**config.mk**
```make
export PLATFORM = ihp-sg13g2
export DESIGN_NAME = mod_counter
export DESIGN_NICKNAME = d
export VERILOG_FILES = /design/src/rtl/counter_pkg.sv /design/src/rtl/counter_step.sv /design/src/rtl/mod_counter.sv
export SDC_FILE = /design/constraint.sdc
export NUM_CORES = 1
export LEC_CHECK = 0
export BUFFER_PORTS_ARGS = -buffer_cell sg13g2_buf_2
export CORE_ASPECT_RATIO = 0.7
export CORE_MARGIN = 24
export CORE_UTILIZATION = 30
export DETAILED_ROUTE_END_ITERATION = 12
export SYNTH_ARGS = -nofsm -noshare
export SYNTH_HDL_FRONTEND = slang
export SYNTH_SLANG_ARGS = --single-unit
```
**constraint.sdc**
```tcl
create_clock -name clk -period 1.89 [get_ports clk]
set_input_delay 0.189 -clock clk [delete_from_list [all_inputs] [get_ports clk]]
set_output_delay 0.189 -clock clk [all_outputs]
set_load 0.02 [all_outputs]
```
**src/rtl/counter_pkg.sv**
```systemverilog
// counter_pkg: shared FSM state type for the modulo counter
package counter_pkg;
  localparam int STATE_W = 2;
  typedef enum logic [STATE_W-1:0] {IDLE, RUN, DONE} state_t;
endpackage

```
**src/rtl/counter_step.sv**
```systemverilog
// counter_step: combinational next-value and terminal-event logic for a modulo count
module counter_step #(
  parameter int     WIDTH   = 8,
  parameter longint MODULUS = longint'(1) << WIDTH
) (
  input  logic [WIDTH-1:0] count,
  input  logic             up,
  output logic [WIDTH-1:0] nxt,
  output logic             term
);
  localparam logic [WIDTH:0] MAX = (WIDTH+1)'(MODULUS - 1);
  logic [WIDTH:0] ext, sum;
  always_comb begin
    ext  = {1'b0, count};
    sum  = up ? ext + 1'b1 : ext - 1'b1;
    term = up ? ext == MAX : ext == '0;
    nxt  = term ? (up ? '0 : MAX[WIDTH-1:0]) : sum[WIDTH-1:0];
  end
endmodule

```
**src/rtl/mod_counter.sv**
```systemverilog
// mod_counter: up/down modulo counter with load, enable and one-shot FSM; COUNTER_DISPLAY_EN adds a count trace
module mod_counter
  import counter_pkg::*;
#(
  parameter int     WIDTH   = 8,
  parameter longint MODULUS = longint'(1) << WIDTH
) (
  input  logic             clk,
  input  logic             rst,
  input  logic             en,
  input  logic             up,
  input  logic             load,
  input  logic [WIDTH-1:0] load_val,
  input  logic             oneshot,
  input  logic             start,
  output logic [WIDTH-1:0] count,
  output logic             tc,
  output logic             busy,
  output logic             done
);
  localparam logic [WIDTH:0] MAX = (WIDTH+1)'(MODULUS - 1);
  state_t           state;
  logic             mode;
  logic             step, term;
  logic [WIDTH-1:0] nxt, clamp;
  counter_step #(.WIDTH(WIDTH), .MODULUS(MODULUS)) u_step (
    .count(count),
    .up   (up),
    .nxt  (nxt),
    .term (term)
  );
  // one-shot mode only advances while a run is active
  assign step  = en && (!mode || state == RUN);
  assign clamp = ({1'b0, load_val} > MAX) ? MAX[WIDTH-1:0] : load_val;
  always_ff @(posedge clk) begin
    if (rst) begin
      count <= '0;
      tc    <= 1'b0;
      busy  <= 1'b0;
      done  <= 1'b0;
      state <= IDLE;
      mode  <= 1'b0;
    end else begin
      tc   <= 1'b0;
      done <= 1'b0;
      if (load) count <= clamp;
      else if (step) begin
        count <= (mode && term) ? count : nxt;
        tc    <= term;
      end
      case (state)
        IDLE: if (start) begin
          mode <= oneshot;
          if (oneshot) begin
            state <= RUN;
            busy  <= 1'b1;
          end
        end
        RUN: if (step && !load && term) begin
          state <= DONE;
          busy  <= 1'b0;
          done  <= 1'b1;
        end
        default: state <= IDLE;
      endcase
    end
  end
`ifdef COUNTER_DISPLAY_EN
  always @(posedge clk) $display("count=%0d", count);
`endif
endmodule

```
## After elaboration in Yosys (flattened, before gate mapping)

Cells that the tools add are included.

- Add/sub/neg operators: 2
- Equal/unequal tests: 6
- Multiplexer cells: 16
- Bitwise operators: 2
- Reduce and logical (&&, ||, !) cells: 17

Operators with widths:

| cell | count |
|---|---|
| 8-bit 2-to-1 mux | 6 |
| 8-bit by 1-bit adder with 8-bit output (second input constant) | 1 |
| 8-bit == test (second input constant) | 1 |
| 8-bit zero test | 1 |
| 8-bit by 1-bit subtractor with 8-bit output (second input constant) | 1 |
| 2-bit 2-to-1 mux | 3 |
| 2-bit inequality test (second input constant) | 3 |
| 1-bit 2-to-1 mux | 5 |
| 1-bit logical AND | 4 |
| 2-bit one-hot mux with 2 select lines | 1 |
| 2-bit AND reduction | 2 |
| 4-bit AND reduction | 1 |
| 2-bit nonzero test | 2 |
| 3-bit AND reduction | 1 |
| 3-bit OR reduction | 1 |
| 2-bit by 1-bit == test with 1-bit output (second input constant) | 1 |
| 1-bit zero test | 2 |
| 2-bit zero test | 1 |
| 2-bit by 1-bit inequality test with 1-bit output (second input constant) | 1 |
| 1-bit inverter | 2 |
| 1-bit one-hot mux with 2 select lines | 1 |
| 2-bit OR reduction | 1 |
| 1-bit logical OR | 1 |

- Bits in registers: 14
- Input port bits: 15
- Output and inout port bits: 11

## Longest topological paths before layout

Gate-level depths: netlist (run 1).

- Depth after elaboration: 7
- Depth in mapped cells: 7

## By module

Synthesis (run 1) repeated with hierarchy kept, for this count alone.

- Cells, all modules: 117
- Area total of the unflattened synthesis: 1828.8 um^2

Modules (own cells, without submodules):

| module | times used | cells each | area an instance (um^2) | sequential area each (um^2) |
|---|---|---|---|---|
| mod_counter | 1 | 82 | 1360.8 | 685.8 |
| counter_step | 1 | 35 | 468.0 | 0.0 |

## Least setup slack after synthesis (run 1)

No wires, ideal clock.

- Path type: reg-to-reg
- From: register count[0]
- To: register count[2]
- Library setup time: 0.132 ns
- Data arrival time: 1.169 ns
- Data required time: 1.758 ns
- Setup slack: 0.589 ns
- Cell stages (with the launch flop): 8
- Buffers on the path: 2
- Period minus slack after synthesis: 1.301 ns
- Path through: dfrbpq_1 > buf_8 > and4_2 > a21oi_2 > a221oi_1 > buf_2 > nand2b_1 > nand4_1

- Cells in the longest elaborated chain, start to end: 6
- Elaborated cells on any way between the ends: 13
- Those cells by class: 2 x add/sub; 2 x eq/ne; 6 x mux; 3 x reduce/logical

Ends and longest elaborated chain:

| what | RTL line | RTL |
|---|---|---|
| start, declared | mod_counter.sv:16 | `output logic [WIDTH-1:0] count,` |
| start signal, assigned | mod_counter.sv:46 | `if (load) count <= clamp;` |
| start signal, assigned | mod_counter.sv:48 | `count <= (mode && term) ? count : nxt;` |
| 8-bit by 1-bit subtractor with 8-bit output (tied with other cells) | counter_step.sv:15 | `sum = up ? ext + 1'b1 : ext - 1'b1;` |
| 8-bit 2-to-1 mux or 1-bit 2-to-1 mux (tied branches) | counter_step.sv:15, counter_step.sv:16 |  |
| 8-bit 2-to-1 mux | counter_step.sv:17 | `nxt = term ? (up ? '0 : MAX[WIDTH-1:0]) : sum[WIDTH-1:0];` |
| 8-bit 2-to-1 mux | mod_counter.sv:48 |  |
| 8-bit 2-to-1 mux | mod_counter.sv:47 | `else if (step) begin` |
| 8-bit 2-to-1 mux | mod_counter.sv:46 |  |

Parallel ways exist; a longest one is shown, timed or not. The select of a mux whose other input is x is not followed.
A chain may end at the register's enable or synchronous reset.

## Worst setup path after layout (run 1)

- From: register count[1]
- To: register count[2]

Same word-level chain as after synthesis.

==> results of run 1 <==
power breakdown:
part	internal [W]	switching, W
registers	0.000426	0.0000170
clock network	0.0000587	0.0000626
logic	0.0000500	0.0000707
worst min path at each step:
stage,from,endpoint,slack [ns],depth (start not counted)
final,load_val[6],count[6],0.19,3
after global placement,state[1],state[0],0.26,1
after detailed placement,state[1],state[0],0.27,1
after CTS,load_val[2],count[2],0.19,3
after global routing,load_val[2],count[2],0.20,3
after floorplan,state[1],state[0],0.26,1
metrics by stage:
stage	area, um2	cells	utilization [%]
floorplan	1790	128	-
global placement	2020	156	37.3
detailed placement	2020	156	37.3
CTS	2070	159	38.1
global route	2070	159	38.1
finish	2070	159	38.1
sequential cells by signal, indices dropped and copies added, names as in the netlist:
name / count
count: 8
state: 2
busy: 1
done: 1
mode: 1
tc: 1
logic make-up after synthesis:
logic type | synth area share, %
AND/OR/NAND/NOR | 44.7
AO/OA/AOI/OAI | 8.53
flip-flops | 40.3
buffers and inverters | 4.06
XOR/XNOR | 0.854
multiplexers | 1.07
other | 0.427
critical path: stages (launching register included):
cell and delay (ns):
dfrbpq_1 0.21, buf_1 0.15, and4_2 0.21, a21oi_2 0.08, a221oi_1 0.38, buf_1 0.25
buf_1 0.12, nand2_1 0.05, nand4_1 0.05
cell usage after synthesis:
library cell	count	area share, %
or3_2	1	0.85
buf_1	2	0.85
a21oi_2	1	0.85
dfrbpq_1	14	40
nor3_1	8	4.3
or2_1	2	1.1
inv_1	4	1.3
mux2_1	1	1.1
tiehi	1	0.43
buf_2	1	0.53
and4_2	1	0.96
nand3_1	10	5.3
buf_8	1	1.4
nor2_1	11	4.7
and2_1	8	4.3
o21ai_1	1	0.53
a22oi_1	4	2.6
a221oi_1	1	0.85
nand2_1	12	5.1
nor2b_1	1	0.53
or4_2	8	7.7
a21oi_1	7	3.7
nor4_2	1	1.3
and4_1	1	0.85
or4_1	2	1.7
nor4_1	1	0.64
nand3b_1	1	0.75
xor2_1	1	0.85
nand4_1	4	2.6
nand2b_1	4	2.1
metal layers:
metal,wire length [um],vias up
Metal1,-,503
Metal2,2050,449
Metal3,1890,26
Metal4,88,2
Metal5,3,-
final cells by class:
cell class	count	area [um2]
clock buffer	3	43.5
sequential	14	686
fill	350	3360
tie	14	102
timing repair buffer	32	278
inverter	4	21.8
multi-input combinational	92	938
==> impl_metrics.yaml, run 1 <==
critical_path:
  worstSetupStartpoint: "count[1]"
  rr_endpoint: "count[2]"
  worst-path-max-fanout: 8
  ff2ff_setup_slack_ns: 0.27
  crit_path_end: "count[2]"
  endpoint_kind: "register"
  worst_ep_required_time_ns: 1.95
  crit_arrival_ns: 1.68
  worstRegToRegCells: 8
  crit_type: "register to register"
  reg2reg_from: "count[1]"
  critPathLaunchType: "register"
timing:
  holdWs_ns: 0.194
  tns_ns: 0
  hold_viol: 0
  relSlewSlack_pct: 83.6
  setup_viol: 0
  fin_skew_ns: 0.00683
  rsz0062_at_grt: "false"
  final_max_slew_viol_count: 0
  drv_fanout: 0
  max_freq_mhz: 619
  min_period_over_period_pct: 85.5
  period_minus_slack_ns: 1.62
  tightestPinTransition_ns: 0.411
  setup_ws_ns: 0.274
routing:
  num_vias: 980
  ant_nets: 0
  drtIter0Drc: 44
  wirelength_um: 4030
  drc: 0
  wl_per_cell_um: 25.4
  viasPerCell: 6.16
  drtPass1Iterations: 4
die:
  fp-row-count: 16
  die_y_um: 111
  die_w_um: 138
  ios: 26
  taps: 0
  core_mm2: 0.00543
  initial_core_util_pct: 31.3
  die_area_mm2: 0.0153
cells_and_area:
  syn_to_final_growth_pct: 21.7
  final_nets: 176
  drive_above_1_share_pct: 25.2
  layout_commonest_cell: "buf_2"
  mostFrequentLayoutCells: "buf_2, dfrbpq_1, tiehi"
  diodes: 0
clock_network:
  cts_sinks: 14
  tritoncts: "done"
  numCtsBuffers: 3
  cts_resized: 0
  clock_latency_ns: 0.18
  cts_setup_buffers: 0
  cts_hold_buf: 0
  cts_max_level: 1
  cts-root-buf: "buf_4"
  clk_pin_slew_ns: 0.05
  clk_path_buf_depth: 2
synthesis:
  yosys.cell_types.count: 30
  postSynthCellCount: 115
  yosysSeqAreaShare_pct: 40.3
  synth_area_mm2: 0.00170
  yosys_register_bits: 14
  ys_warn_count: 1
  syn_avg_cell_area_um2: 14.8
global_routing:
  antenna_found_initial: 0
  grt_max_degree: 9
  grt.busiest_layer: "Metal2"
  use_metal2_pct: 8.78
  grt_pass1_wl_um: 6170
  use_metal4_pct: 0
  grt_usage_pct: 3.63
  grt_pass1_vias: 985
  grt_util_metal3_pct: 6.06
  grt_overflow: 0
status:
  status: "finished clean"
place:
  dp.final_hpwl_um: 3250
  port_buffers: 25
  place_congestion: 0.495
  dp_slack_ns: 0.307
run:
  drv_cap: 0
pwr:
  ir_worst_vdd_mv: 1.96
  p_per_area_mw_per_mm2: 331
  power_w: 0.000685
  leakage_nw: 217
hold_path:
  min_path_type: "input pin to register"
Note: power is estimated with default switching activity, not from simulation.
==> run 2, diff against run 1 <==
--- a/config.mk
+++ b/config.mk
@@ -10,6 +10,7 @@
 export CORE_MARGIN = 24
 export CORE_UTILIZATION = 30
 export DETAILED_ROUTE_END_ITERATION = 12
+export REMOVE_ABC_BUFFERS = 1
 export SYNTH_ARGS = -nofsm -noshare
 export SYNTH_HDL_FRONTEND = slang
 export SYNTH_SLANG_ARGS = --single-unit
==> run 2 against run 1 <==
Against the previous run: core utilization did not move; register-to-register slack improved by 0.18 ns; setup slack improved by 0.18 ns; cell count did not move; wire length fell by 9.0%.
==> impl_metrics.yaml, run 2 (synthesis results as in run 1) <==
routing:
  wirelength_um: 3670
  drtPass1Iterations: 4
  ant_nets: 0
  viasPerCell: 5.93
  drc: 0
  drtIter0Drc: 70
  wl_per_cell_um: 23.1
  num_vias: 943
timing:
  max_freq_mhz: 694
  tns_ns: 0
  fin_skew_ns: 0.00613
  hold_viol: 0
  setup_viol: 0
  relSlewSlack_pct: 85.2
  rsz0062_at_grt: "false"
  period_minus_slack_ns: 1.44
  min_period_over_period_pct: 76.2
  tightestPinTransition_ns: 0.371
  final_max_slew_viol_count: 0
  drv_fanout: 0
die:
  initial_core_util_pct: 31.3
  die_area_mm2: 0.0153
  ios: 26
  core_mm2: 0.00543
  die_w_um: 138
  fp-row-count: 16
  die_y_um: 111
  taps: 0
critical_path:
  endpoint_kind: "register"
  crit_arrival_ns: 1.49
  critPathMaxStageDelay_ns: 0.33
  crit_type: "register to register"
  worst_ep_required_time_ns: 1.94
  slowest_stage: "a221oi_1"
  worst-path-max-fanout: 6
  critPathLaunchType: "register"
  crit_chain: "nor4_1 -> nand2_1 -> a221oi_1 -> buf_1 -> nand2b_1 -> nand4_1"
global_routing:
  grt_pass1_wl_um: 5870
  grt_overflow: 0
  antenna_found_initial: 0
  grt_usage_pct: 3.33
  grt_pass1_vias: 948
  grt_max_degree: 9
clock_network:
  clk_pin_slew_ns: 0.05
  numCtsBuffers: 3
  clk_path_buf_depth: 2
  cts_setup_buffers: 0
  cts_hold_buf: 0
  cts_max_level: 1
  clock_latency_ns: 0.18
  cts_resized: 0
  cts-root-buf: "buf_4"
  tritoncts: "done"
  cts_sinks: 14
pwr:
  ir_worst_vdd_mv: 1.41
  p_per_area_mw_per_mm2: 330
  leakage_nw: 215
  power_w: 0.000682
place:
  port_buffers: 25
  place_congestion: 0.497
  dp.final_hpwl_um: 3060
cells_and_area:
  reg_top3: "count (8), state (2)"
  syn_to_final_growth_pct: 21.7
  drive_above_1_share_pct: 25.2
  diodes: 0
  largest_register_ffs: 8
  utilization_pct: 38.1
  layout_commonest_cell: "buf_2"
  mostFrequentLayoutCells: "buf_2, dfrbpq_1, tiehi"
  regMostFlops: "count"
  final_nets: 176
status:
  status: "finished clean"
hold_path:
  min_path_type: "input pin to register"
run:
  drv_cap: 0
## run 2: cell counts in the layout (fill, tap and decap cells not counted)
Identical to the previous run, type by type.
## run 2: worst max-delay path: cells and delay by family, from the launching register on
family	cells	cell delay [ns]
buffers and inverters	1	0.21
flip-flops	1	0.22
AO/OA/AOI/OAI	1	0.33
AND/OR/NAND/NOR	4	0.55
## run 2: stage by stage
step                      setup WS (ns)  cell area [um2]  hold WS (ns)  cells
after global routing              0.343             2070         0.195    159
final                             0.449             2070         0.192    159
after floorplan                   0.372             1750         0.245    124
after global placement            0.517             2020         0.279    156
after detailed placement          0.453             2020         0.290    156
after CTS                         0.471             2070         0.190    159
## run 2: worst paths after layout
kind              endpoint   startpoint  slack [ns]  depth (start not counted)
setup / recovery  count[2]     count[7]        0.45                          6
hold / removal    count[6]  load_val[6]        0.19                          3
setup reg to reg  count[2]     count[7]        0.45                          6
hold reg to reg   state[0]     state[1]        0.31                          1
## run 2: layout make-up
class / instances / area (um2)
repair buffers: 32 / 278
fillers: 367 / 3360
multi-input cells: 92 / 938
tie cells: 14 / 102
inverters: 4 / 21.8
flip-flops and latches: 14 / 686
clock buffers: 3 / 43.5
## run 2: per-layer routing
layer,global-route usage (%),vias up,wire (um)
Metal2,8.30,424,2020
Metal5,0,-,0
Metal4,0,0,46
Metal1,-,502,-
Metal3,5.38,17,1610
## run 2: power by group
group	total (W)	switching [W]	internal, W
combinational	0.000119	0.0000690	0.0000500
sequential	0.000441	0.0000158	0.000425
clock	0.000122	0.0000628	0.0000587
total	0.000682	0.000148	0.000534
==> run 3, diff against run 2 <==
==> constraint.sdc (replaced) <==
create_clock -name clk -period 1.4 [get_ports clk]
set_input_delay 0.14 -clock clk [delete_from_list [all_inputs] [get_ports clk]]
set_output_delay 0.14 -clock clk [all_outputs]
set_load 0.02 [all_outputs]
==> run 3 against run 2 <==
Against the previous run: critical path depth did not move; combinational power rose by 35%; sequential power rose by 36%; count of clock-buffer cells in the layout did not move; clock power rose by 34%; cell count did not move; fmax rose by 12%; setup slack got worse by 0.34 ns; wire length rose by 0.93%; flip-flop and latch count did not move; die area did not move; hold slack got worse by 0.044 ns; critical endpoint is now count[3].
==> impl_metrics.yaml, run 3 (synthesis results as in run 1) <==
timing:
  period_minus_slack_ns: 1.29
  max_freq_mhz: 776
  min_period_over_period_pct: 92.0
  hold_viol: 0
  holdWs_ns: 0.148
  tightestPinTransition_ns: 0.330
  tns_ns: 0
  setup_viol: 0
  final_max_slew_viol_count: 0
  relSlewSlack_pct: 86.8
  rsz0062_at_grt: "false"
  drv_fanout: 0
  fin_skew_ns: 0.00173
clock_network:
  clock_latency_ns: 0.18
  cts-root-buf: "buf_4"
  cts_hold_buf: 0
  clk_path_buf_depth: 2
  cts_sinks: 14
  numCtsBuffers: 3
  tritoncts: "done"
  clk_pin_slew_ns: 0.05
  cts_max_level: 1
cells_and_area:
  regMostFlops: "count"
  utilization_pct: 38.3
  drive_above_1_share_pct: 25.8
  largest_register_ffs: 8
  final_nets: 176
  reg_top3: "count (8), state (2)"
  diodes: 0
  post-route-cell-area_mm2: 0.00208
  mostFrequentLayoutCells: "buf_2, dfrbpq_1, tiehi"
  layout_commonest_cell: "buf_2"
  syn_to_final_growth_pct: 22.3
pwr:
  leakage_nw: 216
  p_int_w: 0.000722
  ir_worst_vdd_mv: 2.08
  p_per_area_mw_per_mm2: 444
  p_comb_share_pct: 17.4
  sequentialPowerShare_pct: 64.9
  switching_share_pct: 21.7
  clockPowerShare_pct: 17.7
  switching_power_w: 0.000200
place:
  port_buffers: 25
  place_congestion: 0.497
  dp.final_hpwl_um: 3030
  dpl_cell_area_mm2: 0.00202
critical_path:
  slowest_stage: "dfrbpq_1"
  critPathMaxStageDelay_ns: 0.25
  worst-path-max-fanout: 8
  crit_arrival_ns: 1.34
  endpoint_kind: "register"
  rr_endpoint: "count[3]"
  ff2ff_setup_slack_ns: 0.11
  crit_type: "register to register"
  critPathBufInv: 1
  worstRegToRegCells: 6
  critPathTopFamily: "simple AND/OR/NAND/NOR gates"
  crit_chain: "and4_2 -> a21oi_2 -> a221oi_1 -> buf_1 -> or4_2 -> nand4_1"
  worst_ep_required_time_ns: 1.45
  reg2reg_from: "count[2]"
  critPathLaunchType: "register"
hold_path:
  holdCritStartpoint: "load_val[6]"
  min_path_type: "input pin to register"
  worstHoldEndpoint: "count[6]"
  whs_path_depth: 3
routing:
  drc: 0
  viasPerCell: 6.02
  num_vias: 957
  wirelength_um: 3710
  drtPass1Iterations: 4
  ant_nets: 0
  drtIter0Drc: 71
  wl_per_cell_um: 23.3
die:
  taps: 0
  initial_core_util_pct: 31.3
  core_mm2: 0.00543
  ios: 26
  fp-row-count: 16
  die_y_um: 111
  die_w_um: 138
  die_area_mm2: 0.0153
global_routing:
  antenna_found_initial: 0
  grt_pass1_vias: 984
  grt_usage_pct: 3.39
  grt_overflow: 0
  grt_pass1_wl_um: 5960
  grt_max_degree: 9
status:
  status: "finished clean"
run:
  drv_cap: 0
run 3: layer usage:
| metal | vias up | track usage, % | wire, um |
|---|---|---|---|
| Metal1 | 507 | - | - |
| Metal2 | 423 | 7.81 | 1910 |
| Metal3 | 27 | 5.90 | 1690 |
| Metal4 | 0 | 0.0608 | 99 |
| Metal5 | - | 0 | 0 |
run 3: final cells by class:
class                   instances  area [um2]
inverters                       4        21.8
multi-input cells              92         949
flip-flops and latches         14         686
clock buffers                   3        43.5
tie cells                      14         102
repair buffers                 32         278
fillers                       357        3350
run 3: worst max-delay path by stage:
stage	startpoint	endpoint	slack [ns]	cells after the start
2_1_floorplan	count[0]	count[3]	-0.12	5
3_3_place_gp	count[2]	count[2]	0.18	6
3_5_place_dp	count[3]	count[3]	0.13	6
4_1_cts	count[3]	count[3]	0.12	6
5_1_grt	count[2]	count[3]	0.006	6
6_report	count[2]	count[3]	0.11	6
run 3: what timing repair did:
item,CTS,global route
resized for setup,0,1
endpoints found under the setup margin,0,4
setup buffers,0,0
run 3: tightest hold or removal path, delay by kind of cell:
family,cells,cell delay (ns)
and+or+nand+nor,2,0.08
buffers and inverters,1,0.06
run 3: stage by stage:
step | power, W | worst slack, ns | cells
3_5_place_dp | 0.000764 | 0.133 | 156
2_1_floorplan | 0.000694 | -0.118 | 124
5_1_grt | 0.000971 | 0.00577 | 159
6_report | 0.000923 | 0.112 | 159
4_1_cts | 0.000926 | 0.121 | 159
3_3_place_gp | 0.000760 | 0.176 | 156
run 3: power by group through the flow:
stage / clock, W / sequential [W] / combinational [W]
after floorplan: 0 / 0.000618 / 0.0000758
after global placement: 0 / 0.000603 / 0.000156
after detailed placement: 0 / 0.000605 / 0.000160
after CTS: 0.000169 / 0.000597 / 0.000160
after global routing: 0.000190 / 0.000601 / 0.000180
final: 0.000164 / 0.000599 / 0.000161
